[src/rtl/div_pkg.sv]
// Shared types and constants for the divided-clock measurement blocks.
package div_pkg;

    typedef enum logic [2:0] {
        IDLE,
        ARMED,
        TRACK,
        LOCKED,
        LOST
    } meas_state_e;

    localparam int unsigned MIN_PERIOD = 2;

endpackage

[src/rtl/div_sync_edge.sv]
// Synchronizes an asynchronous level into clk and flags its rising/falling edges.
module div_sync_edge #(
    parameter int unsigned SYNC_STAGES = 2
) (
    input  logic clk,
    input  logic rst,
    input  logic d_async,
    output logic d_sync,
    output logic rise,
    output logic fall
);

    logic [SYNC_STAGES-1:0] sync_q;
    logic                   dly_q;

    always_ff @(posedge clk) begin
        if (rst) begin
            sync_q <= '0;
            dly_q  <= 1'b0;
        end else begin
            sync_q <= {sync_q[SYNC_STAGES-2:0], d_async};
            dly_q  <= sync_q[SYNC_STAGES-1];
        end
    end

    assign d_sync = sync_q[SYNC_STAGES-1];
    assign rise   = d_sync & ~dly_q;
    assign fall   = ~d_sync & dly_q;

endmodule

[src/rtl/div_ratio_meas.sv]
// Measures period and high time of a slow/divided clock, tracks lock and loss.
module div_ratio_meas
    import div_pkg::*;
#(
    parameter int unsigned CNT_W       = 16,
    parameter int unsigned SYNC_STAGES = 2,
    parameter int unsigned LOCK_CNT    = 4,
    parameter int unsigned TIMEOUT     = 1024
) (
    input  logic             clk,
    input  logic             rst,
    input  logic             en,
    input  logic             div_in,
    output logic [CNT_W-1:0] period,
    output logic [CNT_W-1:0] high_time,
    output logic             period_vld,
    output logic             locked,
    output logic             ratio_err,
    output logic             lost
);

    localparam logic [CNT_W-1:0] CNT_MAX   = '1;
    localparam logic [CNT_W-1:0] TMO       = CNT_W'(TIMEOUT);
    localparam logic [3:0]       LOCK_LAST = 4'(LOCK_CNT - 1);

    meas_state_e      state_q;
    logic [3:0]       match_q;
    logic [CNT_W-1:0] cnt_q, cnt_d, hcnt_q, hcnt_d;
    logic [CNT_W-1:0] period_q, high_q;
    logic             vld_q, locked_q, err_q, lost_q;
    logic             s_sync, rise, sync_fall_unused;
    logic             timeout, same;

    div_sync_edge #(
        .SYNC_STAGES(SYNC_STAGES)
    ) u_sync (
        .clk    (clk),
        .rst    (rst),
        .d_async(div_in),
        .d_sync (s_sync),
        .rise   (rise),
        .fall   (sync_fall_unused)
    );

    // A rise in the same cycle as the timeout always wins.
    assign timeout = (cnt_q == TMO) && !rise;
    assign same    = (cnt_q == period_q);

    always_comb begin
        cnt_d  = cnt_q;
        hcnt_d = hcnt_q;
        if (!en || state_q == IDLE) begin
            cnt_d  = '0;
            hcnt_d = '0;
        end else if (rise) begin
            cnt_d  = CNT_W'(1);
            hcnt_d = CNT_W'(1);
        end else begin
            if (cnt_q != CNT_MAX) cnt_d = cnt_q + CNT_W'(1);
            if (s_sync && hcnt_q != CNT_MAX) hcnt_d = hcnt_q + CNT_W'(1);
        end
    end

    always_ff @(posedge clk) begin
        if (rst) begin
            cnt_q  <= '0;
            hcnt_q <= '0;
        end else begin
            cnt_q  <= cnt_d;
            hcnt_q <= hcnt_d;
        end
    end

    always_ff @(posedge clk) begin
        if (rst) begin
            state_q  <= IDLE;
            match_q  <= '0;
            period_q <= '0;
            high_q   <= '0;
            vld_q    <= 1'b0;
            locked_q <= 1'b0;
            err_q    <= 1'b0;
            lost_q   <= 1'b0;
        end else begin
            vld_q <= 1'b0;
            err_q <= 1'b0;
            if (!en) begin
                state_q  <= IDLE;
                match_q  <= '0;
                locked_q <= 1'b0;
                lost_q   <= 1'b0;
            end else begin
                unique case (state_q)
                    IDLE: state_q <= ARMED;
                    ARMED, LOST: begin
                        if (rise) begin
                            state_q <= TRACK;
                            match_q <= '0;
                            lost_q  <= 1'b0;
                        end else if (timeout && state_q == ARMED) begin
                            state_q <= LOST;
                            lost_q  <= 1'b1;
                        end
                    end
                    TRACK: begin
                        if (rise) begin
                            period_q <= cnt_q;
                            high_q   <= hcnt_q;
                            vld_q    <= 1'b1;
                            if (!same) begin
                                match_q <= '0;
                            end else if (match_q == LOCK_LAST) begin
                                match_q  <= match_q + 4'd1;
                                state_q  <= LOCKED;
                                locked_q <= 1'b1;
                            end else begin
                                match_q <= match_q + 4'd1;
                            end
                        end else if (timeout) begin
                            state_q <= LOST;
                            lost_q  <= 1'b1;
                        end
                    end
                    LOCKED: begin
                        if (rise) begin
                            period_q <= cnt_q;
                            high_q   <= hcnt_q;
                            vld_q    <= 1'b1;
                            if (!same) begin
                                err_q    <= 1'b1;
                                locked_q <= 1'b0;
                                match_q  <= '0;
                                state_q  <= TRACK;
                            end
                        end else if (timeout) begin
                            state_q  <= LOST;
                            lost_q   <= 1'b1;
                            locked_q <= 1'b0;
                        end
                    end
                    default: state_q <= IDLE;
                endcase
            end
        end
    end

    assign period     = period_q;
    assign high_time  = high_q;
    assign period_vld = vld_q;
    assign locked     = locked_q;
    assign ratio_err  = err_q;
    assign lost       = lost_q;

endmodule
[config.mk]
export PLATFORM = ihp-sg13g2
export DESIGN_NAME = div_ratio_meas
export DESIGN_NICKNAME = d
export VERILOG_FILES = /design/src/rtl/div_pkg.sv /design/src/rtl/div_sync_edge.sv /design/src/rtl/div_ratio_meas.sv
export SDC_FILE = /design/constraint.sdc
export NUM_CORES = 1
export LEC_CHECK = 0
export BUFFER_PORTS_ARGS = -buffer_cell sg13g2_buf_4
export CAP_MARGIN = 20
export CORE_MARGIN = 20
export CORE_UTILIZATION = 35
export DETAILED_ROUTE_END_ITERATION = 6
export PLACE_DENSITY_LB_ADDON = 0.08
export SKIP_LAST_GASP = 1
export SLEW_MARGIN = 20
export SYNTH_ARGS = -nofsm -noshare
export SYNTH_HDL_FRONTEND = slang
export SYNTH_SLANG_ARGS = --single-unit
[constraint.sdc]
create_clock -name clk -period 2.45 [get_ports clk]
set_input_delay 0.245 -clock clk [delete_from_list [all_inputs] [get_ports clk]]
set_output_delay 0.245 -clock clk [all_outputs]
set_load 0.1 [all_outputs]
==> flow_summary.ini, run 1 <==
[floorplan]
pin_count = 40
die_h_um = 183.0
die_w_um = 183.0
rows = 37
initial_core_util_pct = 35.91
floorplan.die_area_um2 = 33500
nWellTaps = 0
core-area_um2 = 19940

[finish]
antenna_cells = 0
final_cell_mix = nand2_1 (85), dfrbpq_1 (78), tiehi (78)
utilization_pct = 45.20
syn_to_final_growth_pct = 25.87
nets = 574
final_cell_area_um2 = 9012
stdcell_count = 570
layout_commonest_cell = nand2_1
drive_gt1_share_pct = 10.35

[clock_network]
cts_setup_buffers = 0
htreeDepth = 4
clk_path_buf_depth = 2
clk_pin_slew_ns = 0.03
cts_resized = 0
cts_made_buffers = 17
clk_latency_ns = 0.29
clkSinkCount = 78
cts_tree = done
cts_hold_buf = 0
root_buffer = buf_8

[timing]
hold_viol = 0
relSlewSlack_pct = 86.44
drv_fanout = 1
fin_setup_tns_ns = 0
min_period_ns = 1.643
setup_slack_ns = 0.8069
finClkSkew_ns = 0.004338
drv_slew = 0
fmax_mhz = 608.6
min_period_over_period_pct = 67.07
hold_slack_ns = 0.1036
rsz0062_at_grt = no
tightest_slew_ns = 0.3401
finalSetupViolations = 0

[power_and_ir_drop]
seqPwrFrac_pct = 54.3
p_comb_share_pct = 1.9
leakage_nw = 728.7
p_int_mw = 2.725
p_sw_share_pct = 14.59
total_power_mw = 3.191
ir_worst_vdd_v = 0.02378
netSwitchingPower_mw = 0.4656
pwr-share-clk_pct = 43.7
power_density_nw_per_um2 = 354.1

[critical_path]
critPathTopFamily = simple AND/OR/NAND/NOR gates
crit_path_cell_trace = inv_1 -> nor2_1 -> nand3_1 -> buf_1 -> buf_1 -> nand2_1 -> a21oi_1
cp_slowest_stage_delay_ns = 0.35
setup.worst_path.start_class = flip-flop
path_class = reg2reg
arrival_ns = 1.81
critPathCaptureType = flip-flop
critPathLaunch = state_q[1]
r2r-start = state_q[1]
cp_slowest_cell = nand3_1
path_buf_inv = 3
crit_top_cell = buf_1
crit_required_ns = 2.62
worst-path-max-fanout = 8

[synthesis]
synthCells = 432
yosys_warnings = 1
synth.area.top_cells = dfrbpq_1 (53%), nand2_1 (8.6%), a21oi_1 (6.8%)
synth_cell_types = 31
avgSynthCellArea_um2 = 16.57
synth-main-ff-cell = dfrbpq_1
synth_area_leader_cell = dfrbpq_1
yosysSeqAreaShare_pct = 53.37
netlist_area_um2 = 7160
synth_seq_cells = 78
yosys.area.top_type_share_pct = 53.37

[routing]
viasPerCell = 5.481
drtIter0Drc = 121
vias = 3124
postRouteAntennaNets = 0
post-route-drc-count = 0
wirelength_um = 12920
drtPass1Iterations = 4
drt-wirelength-per-cell_um = 22.67

[place]
dp_hpwl_um = 9996
gp_congestion = 0.4902
portBuffers = 39
dp_cells = 551
place_area_um2 = 8252
dpl_worst_slack_ns = 0.8595

[global_route]
grt_pass1_wl_um = 20720
grt_usage_pct = 5.478
antenna_found_initial = 0
grt_start_max_net_pins = 17
grt_overflow = 0
grt_pass1_vias = 3230

[status]
outcome = finished with violations
violations = fanout limit

[min_path]
hp-start = div_in
hold_class = in2reg

[run]
drv_cap = 0
flip-flops by register name, indices dropped and copies added, names as in the netlist:
register	count
cnt_q	16
hcnt_q	16
high_time	16
locked	1
lost	1
match_q	4
period	16
period_vld	1
ratio_err	1
state_q	3
u_sync.dly_q	1
u_sync.sync_q	2
power by group through the flow:
stage          combinational, mW  clock (mW)  sequential (mW)
6_report                  0.0613        1.40             1.73
5_1_grt                   0.0711        1.48             1.73
4_1_cts                   0.0602        1.43             1.73
3_5_place_dp              0.0599           0             1.75
3_3_place_gp              0.0595           0             1.75
2_1_floorplan             0.0456           0             1.75
worst register-to-register path, delay by kind of cell (launching register included):
kind,cells,stage delay (ns)
AOI/OAI and AO/OA,1,0.07
buffers and inverters,3,0.58
DFF,1,0.24
and+or+nand+nor,3,0.63
cell families (layout without fill, tap and decap cells):
family / count (synthesis) / in the layout / synth area share [%]
buffers and inverters: 30 / 91 / 3.573
DFF: 78 / 78 / 53.37
muxes: 3 / 3 / 0.7856
other: 1 / 78 / 0.1014
xor gates and xnor gates: 35 / 35 / 7.096
and+or+nand+nor: 215 / 215 / 25.93
AOI/OAI and AO/OA: 70 / 70 / 9.148
metal layers:
| layer | routed length (µm) | GRT usage (%) | vias up |
|---|---|---|---|
| Metal3 | 5925 | 9.051 | 31 |
| Metal1 | - | - | 1734 |
| Metal5 | 0 | 0 | - |
| Metal4 | 103 | 0 | 0 |
| Metal2 | 6891 | 13.34 | 1359 |
cells in the mapped netlist (8+ instances only):
cell	instances
nand2_1	85
dfrbpq_1	78
a21oi_1	54
nor2_1	38
xnor2_1	23
nor3_1	19
buf_1	16
nand3_1	14
nand4_1	13
xor2_1	12
o21ai_1	11
and3_1	10
inv_1	9
and2_1	8
nor2b_1	8
cell type report:
type / instances / area [µm²]
Multi-Input combinational cell: 323 / 3075
Clock buffer: 17 / 749.3
Fill cell: 1197 / 10930
Sequential cell: 78 / 3821
Tie cell: 78 / 566.1
Inverter: 9 / 48.99
Clock inverter: 2 / 10.89
Timing Repair Buffer: 63 / 740.3
final timing paths:
check | to | slack, ns | cells after the start
worst max-delay path | period[4] | 0.81 | 7
worst min-delay path | u_sync.sync_q[0] | 0.10 | 2
worst max register to register | period[4] | 0.81 | 7
worst min register to register | u_sync.sync_q[1] | 0.27 | 1
(Power assumes the default switching activity.)
==> inputs of run 2 (changes only) <==
--- a/config.mk
+++ b/config.mk
@@ -5,6 +5,7 @@
 export SDC_FILE = /design/constraint.sdc
 export NUM_CORES = 1
 export LEC_CHECK = 0
+export ABC_AREA = 1
 export BUFFER_PORTS_ARGS = -buffer_cell sg13g2_buf_4
 export CAP_MARGIN = 20
 export CORE_MARGIN = 20
==> constraint.sdc (replaced) <==
create_clock -name clk -period 1.33 [get_ports clk]
set_input_delay 0.133 -clock clk [delete_from_list [all_inputs] [get_ports clk]]
set_output_delay 0.133 -clock clk [all_outputs]
set_load 0.1 [all_outputs]
==> run 2 against run 1 <==
Total power grew 91%. Sequential power grew 85%. Sequential share of layout area shrank 4.2 points. Utilization grew 7.4 points. Count of clock-buffer cells in the layout grew 13. Critical path type unchanged. Worst hold slack gained 0.0068 ns. Non-clock buffer count grew 73. Area after synthesis shrank 2.0%. Combinational power grew to 2.7 times the previous value. Via count grew 8.6%. Die area shrank 1.5%. Largest power group unchanged. Maximum frequency grew 18%. The run ends with fanout limit, setup timing unresolved.
==> flow_summary.ini, run 2 <==
[synthesis]
synth_area_leader_cell = dfrbpq_1
yosysSeqAreaShare_pct = 54.43
synth_seq_cells = 78
yosys_warnings = 1
synth-main-ff-cell = dfrbpq_1
synth.area.top_cells = dfrbpq_1 (54%), a21oi_1 (7.8%), inv_1 (5.2%)
synth.most_common_cell = dfrbpq_1
netlist_area_um2 = 7020
yosys.area.top_type_share_pct = 54.43
avgSynthCellArea_um2 = 15.50
ys_top_cells_by_count = dfrbpq_1 (78), inv_1 (67), a21oi_1 (60), nor2_1 (50), nand2_1 (41)
synth_cell_types = 25
synthCells = 453

[timing]
setup_slack_ns = -0.06443
hold_viol = 0
relSlewSlack_pct = 90.76
finClkSkew_ns = 0.01482
min_period_over_period_pct = 104.8
finalSetupViolations = 13
rsz0062_at_grt = yes
tightest_slew_ns = 0.2316
drv_fanout = 1
drv_slew = 0
fmax_mhz = 717.1
min_period_ns = 1.394

[clock_network]
cts_tree = done
clkSinkCount = 78
root_buffer = buf_8
clk_latency_ns = 0.30
clk_pin_slew_ns = 0.03
clk_path_buf_depth = 2
cts_made_buffers = 17
htreeDepth = 4

[critical_path]
cp_slowest_stage_delay_ns = 0.21
setup.worst_path.start_class = flip-flop
cp_slowest_cell = dfrbpq_2
path_class = reg2reg
worst-path-max-fanout = 5
arrival_ns = 1.56
critPathCaptureType = flip-flop
crit_path_cell_trace = buf_8 -> inv_2 -> a22oi_1 -> nand2_2 -> nor2_2 -> nand2_2 -> nor2_2 -> buf_8 -> nand2_2 -> nand2_1 -> nand3_1 -> buf_1 -> a21oi_1
crit_required_ns = 1.49
crit_top_cell = nand2_2

[global_route]
grtUsagemetal4_pct = 0
antenna_found_initial = 0
use_metal2_pct = 12.99
use_metal3_pct = 9.469
grt_usage_pct = 5.521
grt-busiest-layer = Metal2
grt_overflow = 0
grt_pass1_vias = 3560
grt_start_max_net_pins = 17
grt_pass1_wl_um = 21050

[finish]
antenna_cells = 0
fillCellCount = 1132
layout_commonest_cell = buf_1
drive_gt1_share_pct = 24.74
nets = 674
final_cell_mix = buf_1 (92), tiehi (78), inv_1 (68)
final_cell_area_um2 = 10100
syn_to_final_growth_pct = 43.91

[floorplan]
floorplan.die_area_um2 = 32990
die_h_um = 181.6
initial_core_util_pct = 36.56
core-area_um2 = 19200
die_w_um = 181.6
pin_count = 40
rows = 36
nWellTaps = 0

[power_and_ir_drop]
p_comb_share_pct = 2.7
power_density_nw_per_um2 = 603.8
pwr-share-clk_pct = 44.9
leakage_nw = 622.2
netSwitchingPower_mw = 0.9356
seqPwrFrac_pct = 52.4
p_sw_share_pct = 15.34
total_power_mw = 6.099
ir_worst_vdd_v = 0.008450
p_int_mw = 5.163

[routing]
wl_metal2_um = 7122
vias = 3392
drtIter0Drc = 94
viasPerCell = 4.966
drt-wirelength-per-cell_um = 19.47
postRouteAntennaNets = 0
wl_metal3_um = 6137
post-route-drc-count = 0
drtPass1Iterations = 4
dr_wl_metal4_um = 40
wirelength_um = 13300

[place]
dp_hpwl_um = 9918
gp_congestion = 0.4833
portBuffers = 39
place_area_um2 = 8691

[run]
drv_cap = 0

[status]
outcome = finished with violations
violations = fanout limit, setup timing

[min_path]
hold_class = in2reg
run 2: cell count changes after synthesis, moves of 5 or more:
cell,previous run,this run
and4_1,6,0
nor2_1,38,50
nand4_1,13,4
o21ai_1,11,37
and3_1,10,1
xnor2_1,23,18
a21oi_1,54,60
inv_1,9,67
nand2_1,85,41
run 2: worst paths after layout:
path / start / endpoint / slack, ns / cells past startpoint
worst min register to register: u_sync.sync_q[0] / u_sync.sync_q[1] / 0.26 / 1
worst max-delay path: cnt_q[0] / state_q[2] / -0.06 / 13
worst min-delay path: en / cnt_q[0] / 0.11 / 4
worst max register to register: cnt_q[0] / state_q[2] / -0.06 / 13
run 2: what timing repair did:
| item | in CTS | in global routing |
|---|---|---|
| setup endpoints to repair | 13 | 39 |
| setup buffers | 4 | 11 |
| gates resized for setup | 17 | 62 |
| hold buffers | 3 | 0 |
| pin swaps | 8 | 30 |
| hold endpoints to repair | 3 | 0 |
run 2: logic make-up (layout without fill, tap and decap cells):
logic type	Yosys count	after routing	share of synthesized area, %
compound gates	102	102	13.31
xor+xnor	28	28	5.790
buf+inv	83	236	7.186
flops	78	78	54.43
other cells	1	78	0.1034
simple gates	161	161	19.18
run 2: cell type report:
| cell class | instances | area (µm²) | share of cell area [%] |
|---|---|---|---|
| tie | 78 | 566.1 | 5.603 |
| clock inverter | 2 | 10.89 | 0.1078 |
| sequential | 78 | 3861 | 38.22 |
| timing repair buffer | 136 | 1422 | 14.08 |
| inverter | 68 | 377.4 | 3.736 |
| multi-input combinational | 291 | 3021 | 29.90 |
| clock buffer | 30 | 843.7 | 8.351 |
run 2: metal layers:
layer | vias up | part of all wire [%]
Metal1 | 1908 | -
Metal2 | 1474 | 54
Metal3 | 10 | 46
Metal4 | 0 | 0.30
Metal5 | - | 0
run 2: metrics by stage:
step	util [%]	hold slack (ns)	TNS, ns	setup WS (ns)	cells
floorplan	-	0.1858	-0.4073	-0.04077	530
global placement	45.26	0.2480	-0.5076	-0.1061	635
detailed placement	45.26	0.2479	-0.4736	-0.1130	635
CTS	50.71	0.1021	-0.1605	-0.04071	674
global route	52.61	0.1236	-4.409	-0.1871	683
finish	52.61	0.1104	-0.2344	-0.06443	683
run 2: worst max-delay path, delay by kind of cell, from the launching register on:
kind,cells,cell delay [ns]
AO/OA/AOI/OAI,2,0.19
buffers and inverters,4,0.32
flip-flops,1,0.21
AND/OR/NAND/NOR,7,0.55
run 2: power groups by stage:
stage	clock network [mW]	logic [mW]	registers, mW
global route	2.91	0.186	3.19
global placement	0	0.138	3.23
finish	2.74	0.167	3.20
CTS	2.80	0.152	3.20
floorplan	0	0.0866	3.23
detailed placement	0	0.138	3.23
==> inputs of run 3 (changes only) <==
--- a/config.mk
+++ b/config.mk
@@ -5,7 +5,6 @@
 export SDC_FILE = /design/constraint.sdc
 export NUM_CORES = 1
 export LEC_CHECK = 0
-export ABC_AREA = 1
 export BUFFER_PORTS_ARGS = -buffer_cell sg13g2_buf_4
 export CAP_MARGIN = 20
 export CORE_MARGIN = 20
==> run 3 against run 2 <==
The run still ends with fanout limit, setup timing unresolved. Sequential power barely moved. Flip-flop and latch count did not move. First-iteration DRC count rose by 45%. Critical path type unchanged. Largest power group unchanged.
==> flow_summary.ini, run 3 (synthesized netlist as in run 1, its figures left out) <==
[status]
outcome = finished with violations
violations = fanout limit, setup timing

[timing]
finClkSkew_ns = 0.02021
min_period_over_period_pct = 101.1
tightest_slew_ns = 0.2112
relSlewSlack_pct = 91.57
min_period_ns = 1.345
drv_slew = 0
drv_fanout = 1
setup_slack_ns = -0.01477
fmax_mhz = 743.6
finalSetupViolations = 1
hold_viol = 0
rsz0062_at_grt = yes

[clock_network]
clkSinkCount = 78
clk_path_buf_depth = 2
cts_tree = done
htreeDepth = 4
cts_made_buffers = 17
clk_latency_ns = 0.31
clk_pin_slew_ns = 0.03
root_buffer = buf_8

[critical_path]
worst-path-max-fanout = 4
critPathTopFamily = multiplexers
cp_slowest_cell = dfrbpq_1
path_class = reg2reg
setup.worst_path.start_class = flip-flop
crit_required_ns = 1.52
critPathCaptureType = flip-flop
path_buf_inv = 0
arrival_ns = 1.53
crit_path_cell_trace = xnor2_1 -> nand4_1 -> nor4_2 -> mux2_2 -> o21ai_1 -> mux2_1
cp_slowest_stage_delay_ns = 0.23

[floorplan]
die_h_um = 183.0
die_w_um = 183.0
rows = 37
floorplan.die_area_um2 = 33500
nWellTaps = 0
pin_count = 40
core-area_um2 = 19940
initial_core_util_pct = 35.91

[power_and_ir_drop]
power_density_nw_per_um2 = 605.6
leakage_nw = 678.6
total_power_mw = 6.061
ir_worst_vdd_v = 0.03328

[global_route]
grt_start_max_net_pins = 17
grt_pass1_wl_um = 22270
grt_overflow = 0
grt_usage_pct = 5.830
antenna_found_initial = 0
grt_pass1_vias = 3606

[place]
dpl_worst_slack_ns = -0.06126
dp_cells = 609
portBuffers = 39
place_area_um2 = 8840
dp_hpwl_um = 10790
gp_congestion = 0.4805

[finish]
layout_commonest_cell = nand2_1
syn_to_final_growth_pct = 39.79
final_cell_area_um2 = 10010
nets = 652
stdcell_count = 661
utilization_pct = 50.20
final_cell_mix = nand2_1 (84), buf_1 (83), tiehi (78)
drive_gt1_share_pct = 18.31
antenna_cells = 0

[routing]
viasPerCell = 5.234
vias = 3460
drtPass1Iterations = 4
drt-wirelength-per-cell_um = 21.03
wirelength_um = 13900
dr_wl_metal4_um = 256
wl_metal3_um = 6517
drtIter0Drc = 136
post-route-drc-count = 0
wl_metal2_um = 7127
postRouteAntennaNets = 0

[run]
drv_cap = 0

[min_path]
hold_class = in2reg
run 3: cell types whose count changed in the layout (fill, tap and decap cells not counted), moves of 8 or more:
cell     before  now
inv_1        68   11
and3_1        1   10
nor2_2       18    1
nor3_2       13    3
nand2_2      23    1
a21oi_2      14    2
nand4_1       4   13
o21ai_1      37   11
buf_2         7   15
nand2_1      21   84
buf_1        92   83
run 3: worst paths after layout:
path / start / endpoint / slack [ns] / depth (start not counted)
max: cnt_q[15] / state_q[0] / -0.01 / 6
max reg2reg: cnt_q[15] / state_q[0] / -0.01 / 6
min: en / state_q[1] / 0.12 / 3
min reg2reg: u_sync.sync_q[0] / u_sync.sync_q[1] / 0.26 / 1
run 3: final cells by class:
class	instances	area, µm²
tie	78	566.1
inverter	9	48.99
clock inverter	2	10.89
multi-input combinational	323	3153
fill	1164	9930
clock buffer	30	843.7
timing repair buffer	141	1526
sequential	78	3859
run 3: per-layer routing:
| metal | share of wire [%] | global-route usage [%] | up-vias |
|---|---|---|---|
| Metal2 | 51 | 13.66 | 1506 |
| Metal1 | - | - | 1901 |
| Metal3 | 47 | 10.04 | 53 |
| Metal5 | 0 | 0 | - |
| Metal4 | 1.8 | 0 | 0 |
run 3: tightest hold or removal path, delay by kind of cell:
family / cells / cell delay (ns)
AOI/OAI and AO/OA: 1 / 0.06
buffers and inverters: 1 / 0.06
and+or+nand+nor: 1 / 0.13
run 3: where the power goes:
| part | switching (mW) | internal, mW |
|---|---|---|
| clock | 0.818 | 1.91 |
| sequential | 0.00594 | 3.19 |
| combinational | 0.0876 | 0.0452 |
| total | 0.911 | 5.15 |
run 3: per-stage QoR:
step	hold WS (ns)	setup TNS, ns
floorplan	0.2231	-0.4934
global placement	0.2482	-0.02765
detailed placement	0.2474	-0.1662
CTS	0.1063	-0.04083
global route	0.09745	-0.5169
finish	0.1200	-0.01477
run 3: what timing repair did:
item | CTS | global route
setup buffers | 1 | 16
hold buffers | 3 | 0
gates cloned | 0 | 0
gates resized for setup | 3 | 26
pin swaps | 6 | 15
endpoints found under the hold margin | 2 | 0
endpoints found under the setup margin | 8 | 27
